## src/rtl/hazard_forward_ctrl.sv

```systemverilog
// Hazard and forwarding controller for the 5-stage ARM PPU: EX/MEM/WB tag shadow,
// load-use stall / branch flush FSM, operand forwarding selects. Optional stats: HAZARD_STATS_EN.
module hazard_forward_ctrl #(
  parameter int LOAD_USE_STALLS = 1,
  parameter int REG_AW          = 4
) (
  input  logic              clk,
  input  logic              reset,
  input  logic [REG_AW-1:0] id_rn,
  input  logic [REG_AW-1:0] id_rm,
  input  logic [REG_AW-1:0] id_rd,
  input  logic              id_use_rn,
  input  logic              id_use_rm,
  input  logic              id_use_rd,
  input  logic              id_rf_en,
  input  logic              id_load,
  input  logic              id_branch_taken,
  output logic              le_out,
  output logic              nop_sel,
  output logic              ifid_flush,
  output logic [1:0]        fwd_rn,
  output logic [1:0]        fwd_rm,
  output logic [1:0]        fwd_rd,
  output logic              stall_active
`ifdef HAZARD_STATS_EN
  ,
  output logic [15:0]       stall_count,
  output logic [15:0]       flush_count
`endif
);

  typedef enum logic [1:0] {
    RUN   = 2'd0,
    STALL = 2'd1,
    FLUSH = 2'd2
  } state_t;

  localparam logic [REG_AW-1:0] PC_ADDR = {REG_AW{1'b1}};

  state_t            state;
  logic [1:0]        cnt;
  logic [REG_AW-1:0] ex_rd;
  logic [REG_AW-1:0] mem_rd;
  logic [REG_AW-1:0] wb_rd;
  logic              ex_wr;
  logic              mem_wr;
  logic              wb_wr;
  logic              ex_ld;
  logic              load_use;

  // Youngest in-flight producer wins; R15 is the PC and is never bypassed.
  function automatic logic [1:0] fwd_sel(
    input logic [REG_AW-1:0] addr,
    input logic              used,
    input logic [REG_AW-1:0] e_rd,
    input logic              e_v,
    input logic [REG_AW-1:0] m_rd,
    input logic              m_v,
    input logic [REG_AW-1:0] w_rd,
    input logic              w_v
  );
    logic [1:0] sel;
    if (!used || addr == PC_ADDR) begin
      sel = 2'b00;
    end else if (e_v && e_rd == addr) begin
      sel = 2'b01;
    end else if (m_v && m_rd == addr) begin
      sel = 2'b10;
    end else if (w_v && w_rd == addr) begin
      sel = 2'b11;
    end else begin
      sel = 2'b00;
    end
    return sel;
  endfunction

  function automatic logic ex_hit(input logic [REG_AW-1:0] addr, input logic used,
                                  input logic [REG_AW-1:0] e_rd);
    return used && (addr != PC_ADDR) && (addr == e_rd);
  endfunction

  // Load in EX whose result is needed by the instruction in ID.
  always_comb begin
    load_use = ex_wr && ex_ld &&
               (ex_hit(id_rn, id_use_rn, ex_rd) ||
                ex_hit(id_rm, id_use_rm, ex_rd) ||
                ex_hit(id_rd, id_use_rd, ex_rd));
  end

  // Same-cycle pipeline control; reset forces the idle values.
  always_comb begin
    le_out     = 1'b1;
    nop_sel    = 1'b0;
    ifid_flush = 1'b0;
    if (reset) begin
      le_out = 1'b1;
    end else begin
      case (state)
        RUN: begin
          if (load_use) begin
            le_out  = 1'b0;
            nop_sel = 1'b1;
          end else if (id_branch_taken) begin
            ifid_flush = 1'b1;
          end else begin
            ifid_flush = 1'b0;
          end
        end
        STALL: begin
          le_out  = 1'b0;
          nop_sel = 1'b1;
        end
        FLUSH:   le_out = 1'b1;
        default: le_out = 1'b1;
      endcase
    end
  end

  // Operand bypass selects and state flag.
  always_comb begin
    fwd_rn       = 2'b00;
    fwd_rm       = 2'b00;
    fwd_rd       = 2'b00;
    stall_active = 1'b0;
    if (reset) begin
      stall_active = 1'b0;
    end else begin
      fwd_rn       = fwd_sel(id_rn, id_use_rn, ex_rd, ex_wr, mem_rd, mem_wr, wb_rd, wb_wr);
      fwd_rm       = fwd_sel(id_rm, id_use_rm, ex_rd, ex_wr, mem_rd, mem_wr, wb_rd, wb_wr);
      fwd_rd       = fwd_sel(id_rd, id_use_rd, ex_rd, ex_wr, mem_rd, mem_wr, wb_rd, wb_wr);
      stall_active = (state == STALL);
    end
  end

  // Destination tag shadow; a bubble enters EX as an invalid tag.
  always_ff @(posedge clk) begin
    if (reset) begin
      ex_rd  <= {REG_AW{1'b0}};
      mem_rd <= {REG_AW{1'b0}};
      wb_rd  <= {REG_AW{1'b0}};
      ex_wr  <= 1'b0;
      mem_wr <= 1'b0;
      wb_wr  <= 1'b0;
      ex_ld  <= 1'b0;
    end else begin
      ex_rd  <= id_rd;
      ex_wr  <= id_rf_en & ~nop_sel;
      ex_ld  <= id_load & ~nop_sel;
      mem_rd <= ex_rd;
      mem_wr <= ex_wr;
      wb_rd  <= mem_rd;
      wb_wr  <= mem_wr;
    end
  end

  // Stall/flush sequencing; cnt holds the STALL cycles still to run.
  always_ff @(posedge clk) begin
    if (reset) begin
      state <= RUN;
      cnt   <= 2'd0;
    end else begin
      case (state)
        RUN: begin
          if (load_use) begin
            cnt   <= 2'(LOAD_USE_STALLS - 1);
            state <= (LOAD_USE_STALLS > 1) ? STALL : RUN;
          end else if (id_branch_taken) begin
            state <= FLUSH;
          end else begin
            state <= RUN;
          end
        end
        STALL: begin
          if (cnt <= 2'd1) begin
            cnt   <= 2'd0;
            state <= RUN;
          end else begin
            cnt   <= cnt - 2'd1;
          end
        end
        FLUSH:   state <= RUN;
        default: begin
          state <= RUN;
          cnt   <= 2'd0;
        end
      endcase
    end
  end

`ifdef HAZARD_STATS_EN
  // Saturating bubble and flush event counters.
  always_ff @(posedge clk) begin
    if (reset) begin
      stall_count <= 16'd0;
      flush_count <= 16'd0;
    end else begin
      if (nop_sel && stall_count != 16'hFFFF) begin
        stall_count <= stall_count + 16'd1;
      end
      if (ifid_flush && flush_count != 16'hFFFF) begin
        flush_count <= flush_count + 16'd1;
      end
    end
  end
`endif

endmodule

```

## config.mk

```make
export PLATFORM = asap7
export DESIGN_NAME = hazard_forward_ctrl
export DESIGN_NICKNAME = d
export VERILOG_FILES = /design/src/rtl/hazard_forward_ctrl.sv
export SDC_FILE = /design/constraint.sdc
export NUM_CORES = 1
export LEC_CHECK = 0
export ABC_AREA = 1
export BUFFER_PORTS_ARGS = -buffer_cell BUFx2_ASAP7_75t_R
export CAP_MARGIN = 25
export CELL_PAD_IN_SITES_DETAIL_PLACEMENT = 1
export CELL_PAD_IN_SITES_GLOBAL_PLACEMENT = 2
export CORE_ASPECT_RATIO = 0.7
export CORE_UTILIZATION = 36
export CORNER = TC
export DETAILED_ROUTE_END_ITERATION = 8
export HOLD_SLACK_MARGIN = 15.0
export PLACE_DENSITY_LB_ADDON = 0.1
export REMOVE_ABC_BUFFERS = 1
export SLEW_MARGIN = 10
export SYNTH_ARGS = -nofsm -noshare
export SYNTH_HDL_FRONTEND = slang
export SYNTH_SLANG_ARGS = --single-unit
```

## constraint.sdc

```tcl
# times in ps, capacitances in fF
create_clock -name clk -period 220 [get_ports clk]
set_input_delay 0 -clock clk [delete_from_list [all_inputs] [get_ports clk]]
set_output_delay 0 -clock clk [all_outputs]
set_load 0.5 [all_outputs]
```

-- Yosys cells after proc, flatten, opt, wreduce, memory -nomap -nowiden
Cells that the tools add are included.
- flip-flop bits (word level): 20
- bits of input ports: 20
- output and inout bits: 10
- add/sub/neg operators: 1
- order comparisons: 1
- equal/unequal tests: 22
- multiplexer cells: 33
- bitwise logic cells: 4
- reductions and logical operators: 27
- operators with widths (kind ; count):
    4-bit == test ; 12
    2-bit two-way mux ; 20
    1-bit logical AND ; 17
    4-bit == test, second input constant ; 3
    4-bit != test, second input constant ; 3
    1-bit two-way mux ; 9
    2-bit one-hot mux with 3 select lines ; 1
    1-bit logical OR ; 5
    1-bit one-hot mux with 2 select lines ; 2
    2-bit one-hot mux with 2 select lines ; 1
    1-bit zero test ; 3
    1-bit AND ; 2
    2-bit by 1-bit == test with 1-bit output, second input constant ; 1
    2-bit == test, second input constant ; 1
    2-bit by 1-bit <= comparator with 1-bit output, second input constant ; 1
    2-bit zero test ; 1
    2-bit by 1-bit != test with 1-bit output, second input constant ; 1
    2-bit != test, second input constant ; 1
    1-bit NOT ; 2
    2-bit AND reduction ; 1
    2-bit by 1-bit subtractor with 2-bit output, second input constant ; 1

-- Depth between registers and ports, before layout
Gate-level depths: netlist of run 1.
- depth after elaboration: 11
- mapped depth: 8

-- Least setup slack after synthesis of run 1
Ideal clock, no wire load.
- path type: register to register
- start: reg ex_rd[0]
- end: reg ex_ld
- arrival time: 187.8 ps
- slack: 10.8 ps
- stages on the path, launching flop included: 7
- clock period less this slack: 209.2 ps
- cell sequence: DFFHQNx1 -> XOR2x2 -> NAND2x1 -> NOR3x1 -> NOR2x1 -> AOI21x1 -> AOI21x1
- word-level cells in the longest chain between the ends: 10
- elaborated cells between the ends (all ways): 14
- those cells by class: eq/ne (3); mux (3); bitwise (2); reduce/logical (6)
- ends and longest elaborated chain (item ; RTL line ; source):
    start, declared ; 42 ; logic [REG_AW-1:0] ex_rd;
    start signal, assigned ; 138 ; ex_rd <= {REG_AW{1'b0}};
    start signal, assigned ; 146 ; ex_rd <= id_rd;
    4-bit == test ; 79 ; return used && (addr != PC_ADDR) && (addr == e_rd);
    1-bit logical AND ; 79 ;
    1-bit logical OR ; 85 ; (ex_hit(id_rn, id_use_rn, ex_rd) ||
    1-bit logical OR * ; 86 ; ex_hit(id_rm, id_use_rm, ex_rd) ||
    1-bit logical AND * ; 84 ; load_use = ex_wr && ex_ld &&
    1-bit two-way mux * ; 100 ; if (load_use) begin
    1-bit one-hot mux with 2 select lines * ; 98 ; case (state)
    1-bit two-way mux * ; 95 ; if (reset) begin
    1-bit NOT * ; 148 ; ex_ld <= id_load & ~nop_sel;
    1-bit AND * ; 148 ;
    end signal, assigned ; 148 ;
    end, declared ; 48 ; logic ex_ld;
Every way passes the cells marked *; elsewhere a longest branch is shown, timed or not.
A chain may end at the register's enable or synchronous reset.

-- Worst setup path in the final report of run 1
- start: reg ex_rd[1]
- end: out nop_sel
- word-level cells in the longest chain between the ends: 8
- elaborated cells between the ends (all ways): 12
- those cells by class: eq/ne (3); mux (3); reduce/logical (6)
- ends and longest elaborated chain (item ; RTL line ; source):
    4-bit == test ; 79 ;
    1-bit logical AND ; 79 ;
    1-bit logical OR ; 85 ;
    1-bit logical OR * ; 86 ;
    1-bit logical AND * ; 84 ;
    1-bit two-way mux * ; 100 ;
    1-bit one-hot mux with 2 select lines * ; 98 ;
    1-bit two-way mux * ; 95 ;
    end, declared ; 19 ; output logic nop_sel,
Marked as above.

==> flow_summary.json, run 1 <==
{
  "setup_ws_ps": -55.6,
  "syn-cell-area_um2": 19.1,
  "rr_endpoint": "ex_ld",
  "ant_nets": 0,
  "switching_share_pct": 29.0,
  "path_cells": "XOR2x2 > NAND2x2 > NOR3x1 > NOR2x1 > AOI21x1 > NAND2x2 > INVx4 > BUFx6f",
  "clk_latency_ps": 46,
  "status": "finished with violations",
  "maxSlewViolCount": 0,
  "ys_seq_area_share_pct": 25.9,
  "hp-class": "in -> reg",
  "grt_setup_unrepaired": "true",
  "ir_drop_uv": 4260,
  "drt-initial-drc-count": 10,
  "die_h_um": 8.10,
  "finClkSkew_ps": 3.86,
  "io_pins": 30,
  "dp_slack_ps": -17.3,
  "clock_path_buffers": 2,
  "start_util_pct": 37.3,
  "cts_tree": "done",
  "power.density_nw_per_um2": 9090,
  "avgRoutedWirePerCell_um": 1.76,
  "async_flop_share_pct": 0,
  "slowest_stage": "DFFHQNx2",
  "cp_top_family": "flip-flops",
  "yosys_warnings": 1,
  "ys_top_cells_by_area": "DFFHQNx1 (26%), XOR2x2 (20%), NOR2x1 (10%)",
  "final_nets": 232,
  "grt_pass1_wl_um": 731,
  "synth_area_per_cell_um2": 0.132,
  "p_int_mw": 0.169,
  "ff2ff_path_depth": 8,
  "crit_top_cell": "NAND2x2",
  "grt_max_degree": 13,
  "vias": 1431,
  "period_share_pct": 125,
  "cts_buffers": 3,
  "coreArea_um2": 51.3,
  "htreeDepth": 1,
  "holdPathStages": 6,
  "worst-endpoint-arrival_ps": 276,
  "leakagePower_nw": 23.2,
  "fmax_mhz": 3630,
  "min_to": "ex_ld",
  "critPathLaunchType": "flop",
  "place_inst": 219,
  "post-route-drc-count": 0,
  "synth_top_area_share_pct": 25.9,
  "grt_usage_pct": 6.78,
  "dieArea_um2": 86.8,
  "crit_fanout": 4,
  "gp_routability_congestion": 0.517,
  "ys.flop_type": "DFFHQNx1",
  "routed_wl_um": 448,
  "period_minus_slack_ps": 276,
  "synth_top_area_cell": "DFFHQNx1",
  "dp_hpwl_um": 349,
  "r2r_start": "ex_rd[1]",
  "dr.pass1.iters": 2,
  "p_switching_mw": 0.0692,
  "rows": 22,
  "globalRoute.totalOverflow": 0,
  "viasPerCell": 5.61,
  "maxCapViolCount": 0,
  "hold_start": "id_load",
  "syn_to_final_growth_pct": 36.9,
  "violations": "setup timing",
  "rrSetupSlack_ps": -35,
  "setup_violations": 12,
  "clock_power_share_pct": 26.7,
  "worst-path-buf-inv": 2,
  "pwr-share-seq_pct": 41.7,
  "io_buffers": 28,
  "antenna_cells": 0,
  "root_buffer": "BUFx2",
  "crit_path_end_kind": "primary output",
  "die_w_um": 10.7,
  "drive_above_1_share_pct": 58.8,
  "worst_slew_pin_slew_ps": 73.9,
  "combPwrFrac_pct": 31.6,
  "crit_type": "reg -> out",
  "synthCells": 145,
  "post-route-util_pct": 51.1,
  "crit_path_max_incr_delay_ps": 78,
  "clock_sinks": 17,
  "final-hold-violation-count": 0,
  "synthTopCellsByCount": "XOR2x2 (24), NOR2x1 (22), NAND2x1 (20), DFFHQNx1 (17), AOI21x1 (12)",
  "whs_ps": 21.4,
  "yosysMostFrequentCell": "XOR2x2",
  "ys_types": 23,
  "fin_cells": 255,
  "clk_pin_slew_ps": 33,
  "max_slew_margin_pct": 76.9,
  "crit_required_ps": 220,
  "grt_pass1_vias": 1429,
  "synth-seq-cells": 17
}
-- tightest hold or removal path, delay by kind of cell --
family                 cells  cell delay (ps)
AO/OA/AOI/OAI              1                7
buffers and inverters      4               67
AND/OR/NAND/NOR            1               10
-- final cells by class --
type	instances	area, um2
clock buffers	4	0.423
fillers	368	25.1
inverters	8	0.394
multi-input cells	113	13.5
flip-flops and latches	17	5.00
well taps	44	1.28
tie cells	1	0.0437
repair buffers	68	5.61
-- state kept, by name, indices dropped and copies added, names as in the netlist --
register and flops:
ex_wr 1, wb_wr 1, state 1, mem_wr 1, ex_rd 4, wb_rd 4, mem_rd 4, ex_ld 1
-- power groups by stage --
stage	Clock (mW)	Sequential, mW	Combinational, mW
floorplan	0	0.103	0.0436
global placement	0	0.103	0.0637
detailed placement	0	0.103	0.0641
CTS	0.0647	0.0996	0.0733
global route	0.0675	0.0997	0.0787
finish	0.0637	0.0994	0.0753
-- how the worst max path moves through the flow --
stage,startpoint,to,slack [ps],depth (start not counted)
floorplan,ex_rd[0],ex_ld,11,6
global placement,ex_rd[1],nop_sel,-14,8
detailed placement,ex_rd[1],nop_sel,-17,8
CTS,ex_rd[1],nop_sel,-60,8
global route,ex_rd[1],nop_sel,-66,8
finish,ex_rd[1],nop_sel,-56,8
-- metal layers --
layer / routed length, um / track usage [%] / vias to the layer above / part of all wire, %
M3: 202 / 12.1 / 51 / 45
M6: 0 / 0 / 0 / 0
M2: 205 / 17.2 / 775 / 46
M7: 0 / 0 / - / 0
M4: 24 / 1.95 / 18 / 5.4
M1: - / - / 587 / -
M5: 16 / 1.81 / 0 / 3.6
-- through the flow --
stage | TNS (ps) | area [um2] | power, mW
finish | -523 | 26.2 | 0.238
global route | -647 | 26.2 | 0.246
CTS | -499 | 25.6 | 0.238
detailed placement | -57.2 | 22.6 | 0.167
global placement | -44.9 | 22.6 | 0.167
floorplan | 0 | 18.6 | 0.146
-- placed cells by master (no fill, tap or decap) --
| master | n |
|---|---|
| AND2x2 | 5 |
| AND3x1 | 3 |
| AND4x1 | 4 |
| AOI21x1 | 12 |
| AOI22x1 | 1 |
| BUFx10 | 1 |
| BUFx2 | 46 |
| BUFx3 | 20 |
| BUFx6f | 5 |
| DFFHQNx1 | 14 |
| DFFHQNx2 | 3 |
| INVx1 | 7 |
| INVx4 | 1 |
| NAND2x1 | 17 |
| NAND2x2 | 6 |
| NAND3x1 | 1 |
| NOR2x1 | 20 |
| NOR2x2 | 2 |
| NOR3x1 | 2 |
| OA21x2 | 3 |
| OAI21x1 | 2 |
| OAI22x1 | 1 |
| OR2x2 | 1 |
| OR3x1 | 2 |
| TIELOx1 | 1 |
| XNOR2x2 | 7 |
| XOR2x2 | 24 |
-- cell families after synthesis --
logic type / after synthesis / synth area share, %
simple gates: 63 / 31.2
xor+xnor: 31 / 26.0
compound gates: 19 / 11.7
flops: 17 / 25.9
buf+inv: 14 / 5.10
other cells: 1 / 0.228
-- timing repair --
action / 4_1_cts / 5_1_grt
pin swaps: 16 / 9
setup endpoints to repair: 12 / 12
setup buffers: 5 / 4
hold endpoints to repair: 17 / 0
hold buffers: 23 / 0
gates resized for setup: 15 / 4
(Power assumes the default switching activity.)
==> inputs of run 2 (changes only) <==
--- a/config.mk
+++ b/config.mk
@@ -5,9 +5,8 @@
 export SDC_FILE = /design/constraint.sdc
 export NUM_CORES = 1
 export LEC_CHECK = 0
-export ABC_AREA = 1
 export BUFFER_PORTS_ARGS = -buffer_cell BUFx2_ASAP7_75t_R
-export CAP_MARGIN = 25
+export CAP_MARGIN = 20
 export CELL_PAD_IN_SITES_DETAIL_PLACEMENT = 1
 export CELL_PAD_IN_SITES_GLOBAL_PLACEMENT = 2
 export CORE_ASPECT_RATIO = 0.7
==> run 2 against run 1 <==
Compared with the run above:
- the flow still finishes with violations (setup timing)
- power increased by 9.9%
- sequential power shrank 0.6%
- fmax shrank 8.1%
- clock-buffer cell count is the same
- flip-flop and latch count unchanged
- first-iteration DRC count increased by 10%
- via count decreased by 5.0%
- largest cell class unchanged
==> flow_summary.json, run 2 <==
{
  "status": "finished with violations",
  "violations": "setup timing",
  "syn_to_final_growth_pct": 38.3,
  "rows": 21,
  "worst-endpoint-arrival_ps": 300,
  "synth_top_area_share_pct": 27.9,
  "p_int_mw": 0.196,
  "hold_start": "id_load",
  "clock_power_share_pct": 35.8,
  "combPwrFrac_pct": 26.5,
  "final_cell_mix": "BUFx2 (47), XNOR2x2 (22), BUFx3 (22)",
  "start_util_pct": 37.6,
  "die_w_um": 10.4,
  "clk_latency_ps": 48,
  "crit_type": "reg -> out",
  "cts_tree": "done",
  "crit_required_ps": 220,
  "io_pins": 30,
  "ys_types": 23,
  "crit_path_end_kind": "primary output",
  "p_switching_mw": 0.0664,
  "routed_wl_um": 446,
  "drive_above_1_share_pct": 63.9,
  "ff2ff_path_depth": 5,
  "hp-class": "in -> reg",
  "clock_path_buffers": 2,
  "setup_violations": 12,
  "critPathLaunchType": "flop",
  "leakagePower_nw": 20.9,
  "ys_seq_area_share_pct": 27.9,
  "grt_max_degree": 12,
  "coreArea_um2": 47.2,
  "grt_pass1_vias": 1359,
  "setup_ws_ps": -79.9,
  "grt_setup_unrepaired": "true",
  "switching_share_pct": 25.3,
  "vias": 1359,
  "ys.flop_type": "DFFHQNx1",
  "ir_drop_uv": 3410,
  "pwr-share-seq_pct": 37.7,
  "fmax_mhz": 3330,
  "ant_nets": 0,
  "clk_pin_slew_ps": 38,
  "maxSlewViolCount": 0,
  "reg.largest.list": "ex_rd x4, mem_rd x4, wb_rd x4",
  "max_slew_margin_pct": 80.1,
  "dp_slack_ps": -25.6,
  "fill_cells": 325,
  "yosys_warnings": 1,
  "ys_top_cells_by_area": "DFFHQNx1 (28%), XNOR2x2 (20%), XOR2x2 (11%)",
  "htreeDepth": 1,
  "final-hold-violation-count": 0,
  "die_h_um": 7.87,
  "globalRoute.totalOverflow": 0,
  "final_nets": 212,
  "io_buffers": 28,
  "synthTopCellsByCount": "XNOR2x2 (22), DFFHQNx1 (17), NOR2x1 (17), XOR2x2 (12), INVx1 (6)",
  "maxCapViolCount": 0,
  "dr.pass1.iters": 2,
  "antenna_cells": 0,
  "async_flop_share_pct": 0,
  "crit_fanout": 5,
  "yosysMostFrequentCell": "XNOR2x2",
  "gp_routability_congestion": 0.524,
  "period_minus_slack_ps": 300,
  "worst_slew_pin_slew_ps": 63.8,
  "grt_usage_pct": 6.89,
  "synth-seq-cells": 17,
  "synthCells": 124,
  "finClkSkew_ps": 5.25,
  "cts_buffers": 3,
  "holdPathStages": 4,
  "avgRoutedWirePerCell_um": 1.91,
  "rrSetupSlack_ps": -29,
  "viasPerCell": 5.83,
  "whs_ps": 15.5,
  "root_buffer": "BUFx2",
  "rr_endpoint": "ex_wr",
  "syn-cell-area_um2": 17.7,
  "dieArea_um2": 81.8,
  "period_share_pct": 136,
  "grt_pass1_wl_um": 683,
  "min_to": "ex_ld",
  "power.density_nw_per_um2": 10700,
  "synth_top_area_cell": "DFFHQNx1",
  "dp_hpwl_um": 325,
  "final_common_cell": "BUFx2",
  "r2r_start": "ex_rd[0]",
  "clock_sinks": 17,
  "synth_area_per_cell_um2": 0.143,
  "drt-initial-drc-count": 11,
  "post-route-drc-count": 0
}
## run 2: cell count changes after synthesis, moves of 4 or more
cell     previous run  this run
XNOR2x2             7        22
NOR2x1             22        17
XOR2x2             24        12
AOI21x1            12         0
OR2x2               1         5
NAND2x1            20         0
## run 2: repair_timing
item	in CTS	in global routing
setup buffers	3	2
resized for setup	8	0
pin swaps	11	5
hold buffers	23	1
setup endpoints to repair	12	12
endpoints found under the hold margin	17	1
## run 2: worst max-delay path, stage by stage (launching register included)
cell and delay, ps:
DFFHQNx1 76, XNOR2x2 44, OR4x1 38, OA222x2 39, OR2x4 34, BUFx2 19
## run 2: routing by layer
layer / global-route usage, % / share of wire (%) / routed length [um] / vias to the layer above
M6: 0 / 0 / 0 / 0
M3: 13.8 / 47 / 209 / 55
M1: - / - / - / 555
M2: 15.3 / 43 / 191 / 729
M7: 0 / 0 / 0 / -
M5: 2.03 / 4.9 / 22 / 0
M4: 2.35 / 5.2 / 23 / 20
## run 2: final cells by class
cell class,count,area (um2),share of cell area [%]
Sequential cell,17,4.96,20.2
Inverter,6,0.262,1.07
Timing Repair Buffer,66,5.13,20.9
Tap cell,42,1.22,4.99
Clock buffer,4,0.656,2.67
Tie cell,1,0.0437,0.178
Multi-Input combinational cell,97,12.3,50.0
## run 2: worst max path at each step
| stage | from | end | slack (ps) | depth (start not counted) |
|---|---|---|---|---|
| floorplan | ex_rd[3] | ex_ld | -10 | 4 |
| global placement | ex_rd[3] | le_out | -19 | 5 |
| detailed placement | ex_rd[2] | le_out | -26 | 5 |
| CTS | ex_rd[1] | le_out | -80 | 5 |
| global route | ex_rd[3] | le_out | -87 | 5 |
| finish | ex_rd[1] | le_out | -80 | 5 |
## run 2: cells by family (layout without fill, tap and decap cells)
kind of cell / after synthesis / after routing / synth area share (%)
buf+inv: 9 / 76 / 2.71
simple gates: 50 / 50 / 27.5
other cells: 1 / 1 / 0.247
xor+xnor: 36 / 36 / 32.7
flops: 17 / 17 / 27.9
compound gates: 11 / 11 / 8.87
## run 2: power groups by stage
stage	sequential, mW	combinational [mW]	clock (mW)
2_1_floorplan	0.103	0.0395	0
3_3_place_gp	0.103	0.0593	0
3_5_place_dp	0.103	0.0597	0
4_1_cts	0.0988	0.0683	0.0943
5_1_grt	0.0991	0.0720	0.0976
6_report	0.0988	0.0695	0.0937
## run 2: per-stage QoR
step | TNS, ps | std cells | power [mW] | cell area [um2] | util (%)
after floorplan | -25.4 | 121 | 0.142 | 17.5 | -
after global routing | -704 | 233 | 0.269 | 24.5 | 52.0
after global placement | -46.2 | 200 | 0.162 | 21.6 | 45.8
after CTS | -607 | 230 | 0.261 | 24.3 | 51.5
final | -609 | 233 | 0.262 | 24.5 | 52.0
after detailed placement | -91.5 | 200 | 0.162 | 21.6 | 45.8
==> inputs of run 3 (changes only) <==
--- a/config.mk
+++ b/config.mk
@@ -5,14 +5,14 @@
 export SDC_FILE = /design/constraint.sdc
 export NUM_CORES = 1
 export LEC_CHECK = 0
-export BUFFER_PORTS_ARGS = -buffer_cell BUFx2_ASAP7_75t_R
 export CAP_MARGIN = 20
 export CELL_PAD_IN_SITES_DETAIL_PLACEMENT = 1
 export CELL_PAD_IN_SITES_GLOBAL_PLACEMENT = 2
 export CORE_ASPECT_RATIO = 0.7
-export CORE_UTILIZATION = 36
+export CORE_UTILIZATION = 41
 export CORNER = TC
 export DETAILED_ROUTE_END_ITERATION = 8
+export DONT_BUFFER_PORTS = 1
 export HOLD_SLACK_MARGIN = 15.0
 export PLACE_DENSITY_LB_ADDON = 0.1
 export REMOVE_ABC_BUFFERS = 1
==> run 3 against run 2 <==
Compared with the run above:
- the run still ends with setup timing unresolved
- combinational power is 14% lower
- first-iteration DRC count is 110% higher
- wire length is 0.67% lower
- clock-buffer cell count stayed put
- critical path type unchanged
- highest routed layer unchanged
==> flow_summary.json, run 3 (synthesis gave the netlist of run 2 again) <==
{
  "status": "finished with violations",
  "violations": "setup timing",
  "antenna_cells": 0,
  "drt-initial-drc-count": 23,
  "routed_wl_um": 443,
  "final_common_cell": "BUFx2",
  "fill_cells": 290,
  "final-hold-violation-count": 0,
  "grt_pass1_vias": 1299,
  "grt_max_degree": 12,
  "htreeDepth": 1,
  "crit_path_end_kind": "primary output",
  "clock_sinks": 17,
  "leakagePower_nw": 18.4,
  "ir_drop_uv": 3910,
  "globalRoute.totalOverflow": 0,
  "dieArea_um2": 74.0,
  "gp_routability_congestion": 0.515,
  "fmax_mhz": 3560,
  "hp-class": "in -> reg",
  "viasPerCell": 6.19,
  "whs_ps": 17.5,
  "start_util_pct": 42.0,
  "grt_setup_unrepaired": "true",
  "maxCapViolCount": 0,
  "cts_buffers": 3,
  "period_share_pct": 128,
  "dr_wl_m3_um": 203,
  "period_minus_slack_ps": 281,
  "dp_hpwl_um": 305,
  "cts_tree": "done",
  "final_nets": 190,
  "crit_fanout": 5,
  "fin_setup_tns_ps": -492,
  "maxSlewViolCount": 0,
  "worst-endpoint-arrival_ps": 281,
  "drive_above_1_share_pct": 59.8,
  "m4WireLength_um": 30,
  "avgRoutedWirePerCell_um": 2.12,
  "coreArea_um2": 42.3,
  "die_h_um": 7.50,
  "setup_ws_ps": -60.5,
  "syn_to_final_growth_pct": 28.5,
  "io_buffers": 0,
  "ant_nets": 0,
  "clock_path_buffers": 2,
  "setup_violations": 12,
  "power.density_nw_per_um2": 11000,
  "finClkSkew_ps": 3.75,
  "post-route-drc-count": 0,
  "reg.largest.list": "ex_rd x4, mem_rd x4, wb_rd x4",
  "drt-m2-wl_um": 191,
  "worst_slew_pin_slew_ps": 67.1,
  "final_cell_mix": "BUFx2 (35), XNOR2x2 (22), NOR2x1 (17)",
  "die_w_um": 9.86,
  "grt_usage_pct": 7.59,
  "clk_latency_ps": 48,
  "total_power_mw": 0.251,
  "top_layer": "M5",
  "crit_required_ps": 220,
  "clk_pin_slew_ps": 35,
  "grt_pass1_wl_um": 686,
  "rows": 20,
  "critPathLaunchType": "flop",
  "vias": 1293,
  "dr.pass1.iters": 3,
  "io_pins": 30,
  "root_buffer": "BUFx2",
  "crit_type": "reg -> out",
  "max_slew_margin_pct": 79.0
}
-- run 3: cell count changes in the layout (fill, tap and decap cells not counted) --
cell	delta
BUFx2	-12
BUFx3	-10
DFFHQNx1	-1
DFFHQNx2	+1
OR2x4	-1
OR2x6	+1
-- run 3: cell type report --
type,count,area [um2],area share (%)
Tie cell,1,0.0437,0.192
Sequential cell,17,4.97,21.8
Tap cell,40,1.17,5.12
Timing Repair Buffer,44,3.38,14.8
Clock buffer,4,0.656,2.88
Multi-Input combinational cell,97,12.3,54.0
Inverter,6,0.262,1.15
-- run 3: timing repair --
| action | in CTS | in global routing |
|---|---|---|
| gates resized for setup | 2 | 0 |
| pin swaps | 16 | 9 |
| setup buffers | 3 | 2 |
| setup endpoints to repair | 12 | 12 |
| hold endpoints to repair | 17 | 0 |
| hold buffers | 32 | 0 |
-- run 3: worst paths after layout --
| kind | slack, ps | end | cells after the start | startpoint |
|---|---|---|---|---|
| max | -61 | le_out | 4 | ex_rd[2] |
| min | 17 | ex_ld | 4 | id_load |
| max reg2reg | -38 | ex_wr | 5 | ex_rd[2] |
| min reg2reg | 56 | wb_wr | 1 | mem_wr |
-- run 3: worst max-delay path, cell delays in order, from the launching register on --
cell and delay (ps):
DFFHQNx1 76, XNOR2x2 43, OR4x1 44, OA222x2 41, OR2x6 29
-- run 3: metal layers --
layer  vias up  global-route usage, %
M5           0                   2.60
M4          19                   2.96
M7           -                      0
M3          58                   14.7
M2         705                   16.8
M1         511                      -
M6           0                      0
-- run 3: metrics by stage --
step                      worst slack, ps  std cells  instance area [um2]  util (%)
after floorplan                     -10.0        121                 17.5         -
after global placement              -13.1        168                 19.3      45.7
after CTS                           -60.7        207                 22.6      53.5
final                               -60.5        209                 22.8      53.9
after global routing                -69.8        209                 22.8      53.9
after detailed placement            -15.5        168                 19.3      45.7
-- run 3: power by group --
| part | internal (mW) | switching (mW) | leakage, nW |
|---|---|---|---|
| registers | 0.0939 | 0.00522 | 3.87 |
| clock network | 0.0591 | 0.0337 | 0.921 |
| logic | 0.0394 | 0.0200 | 13.6 |
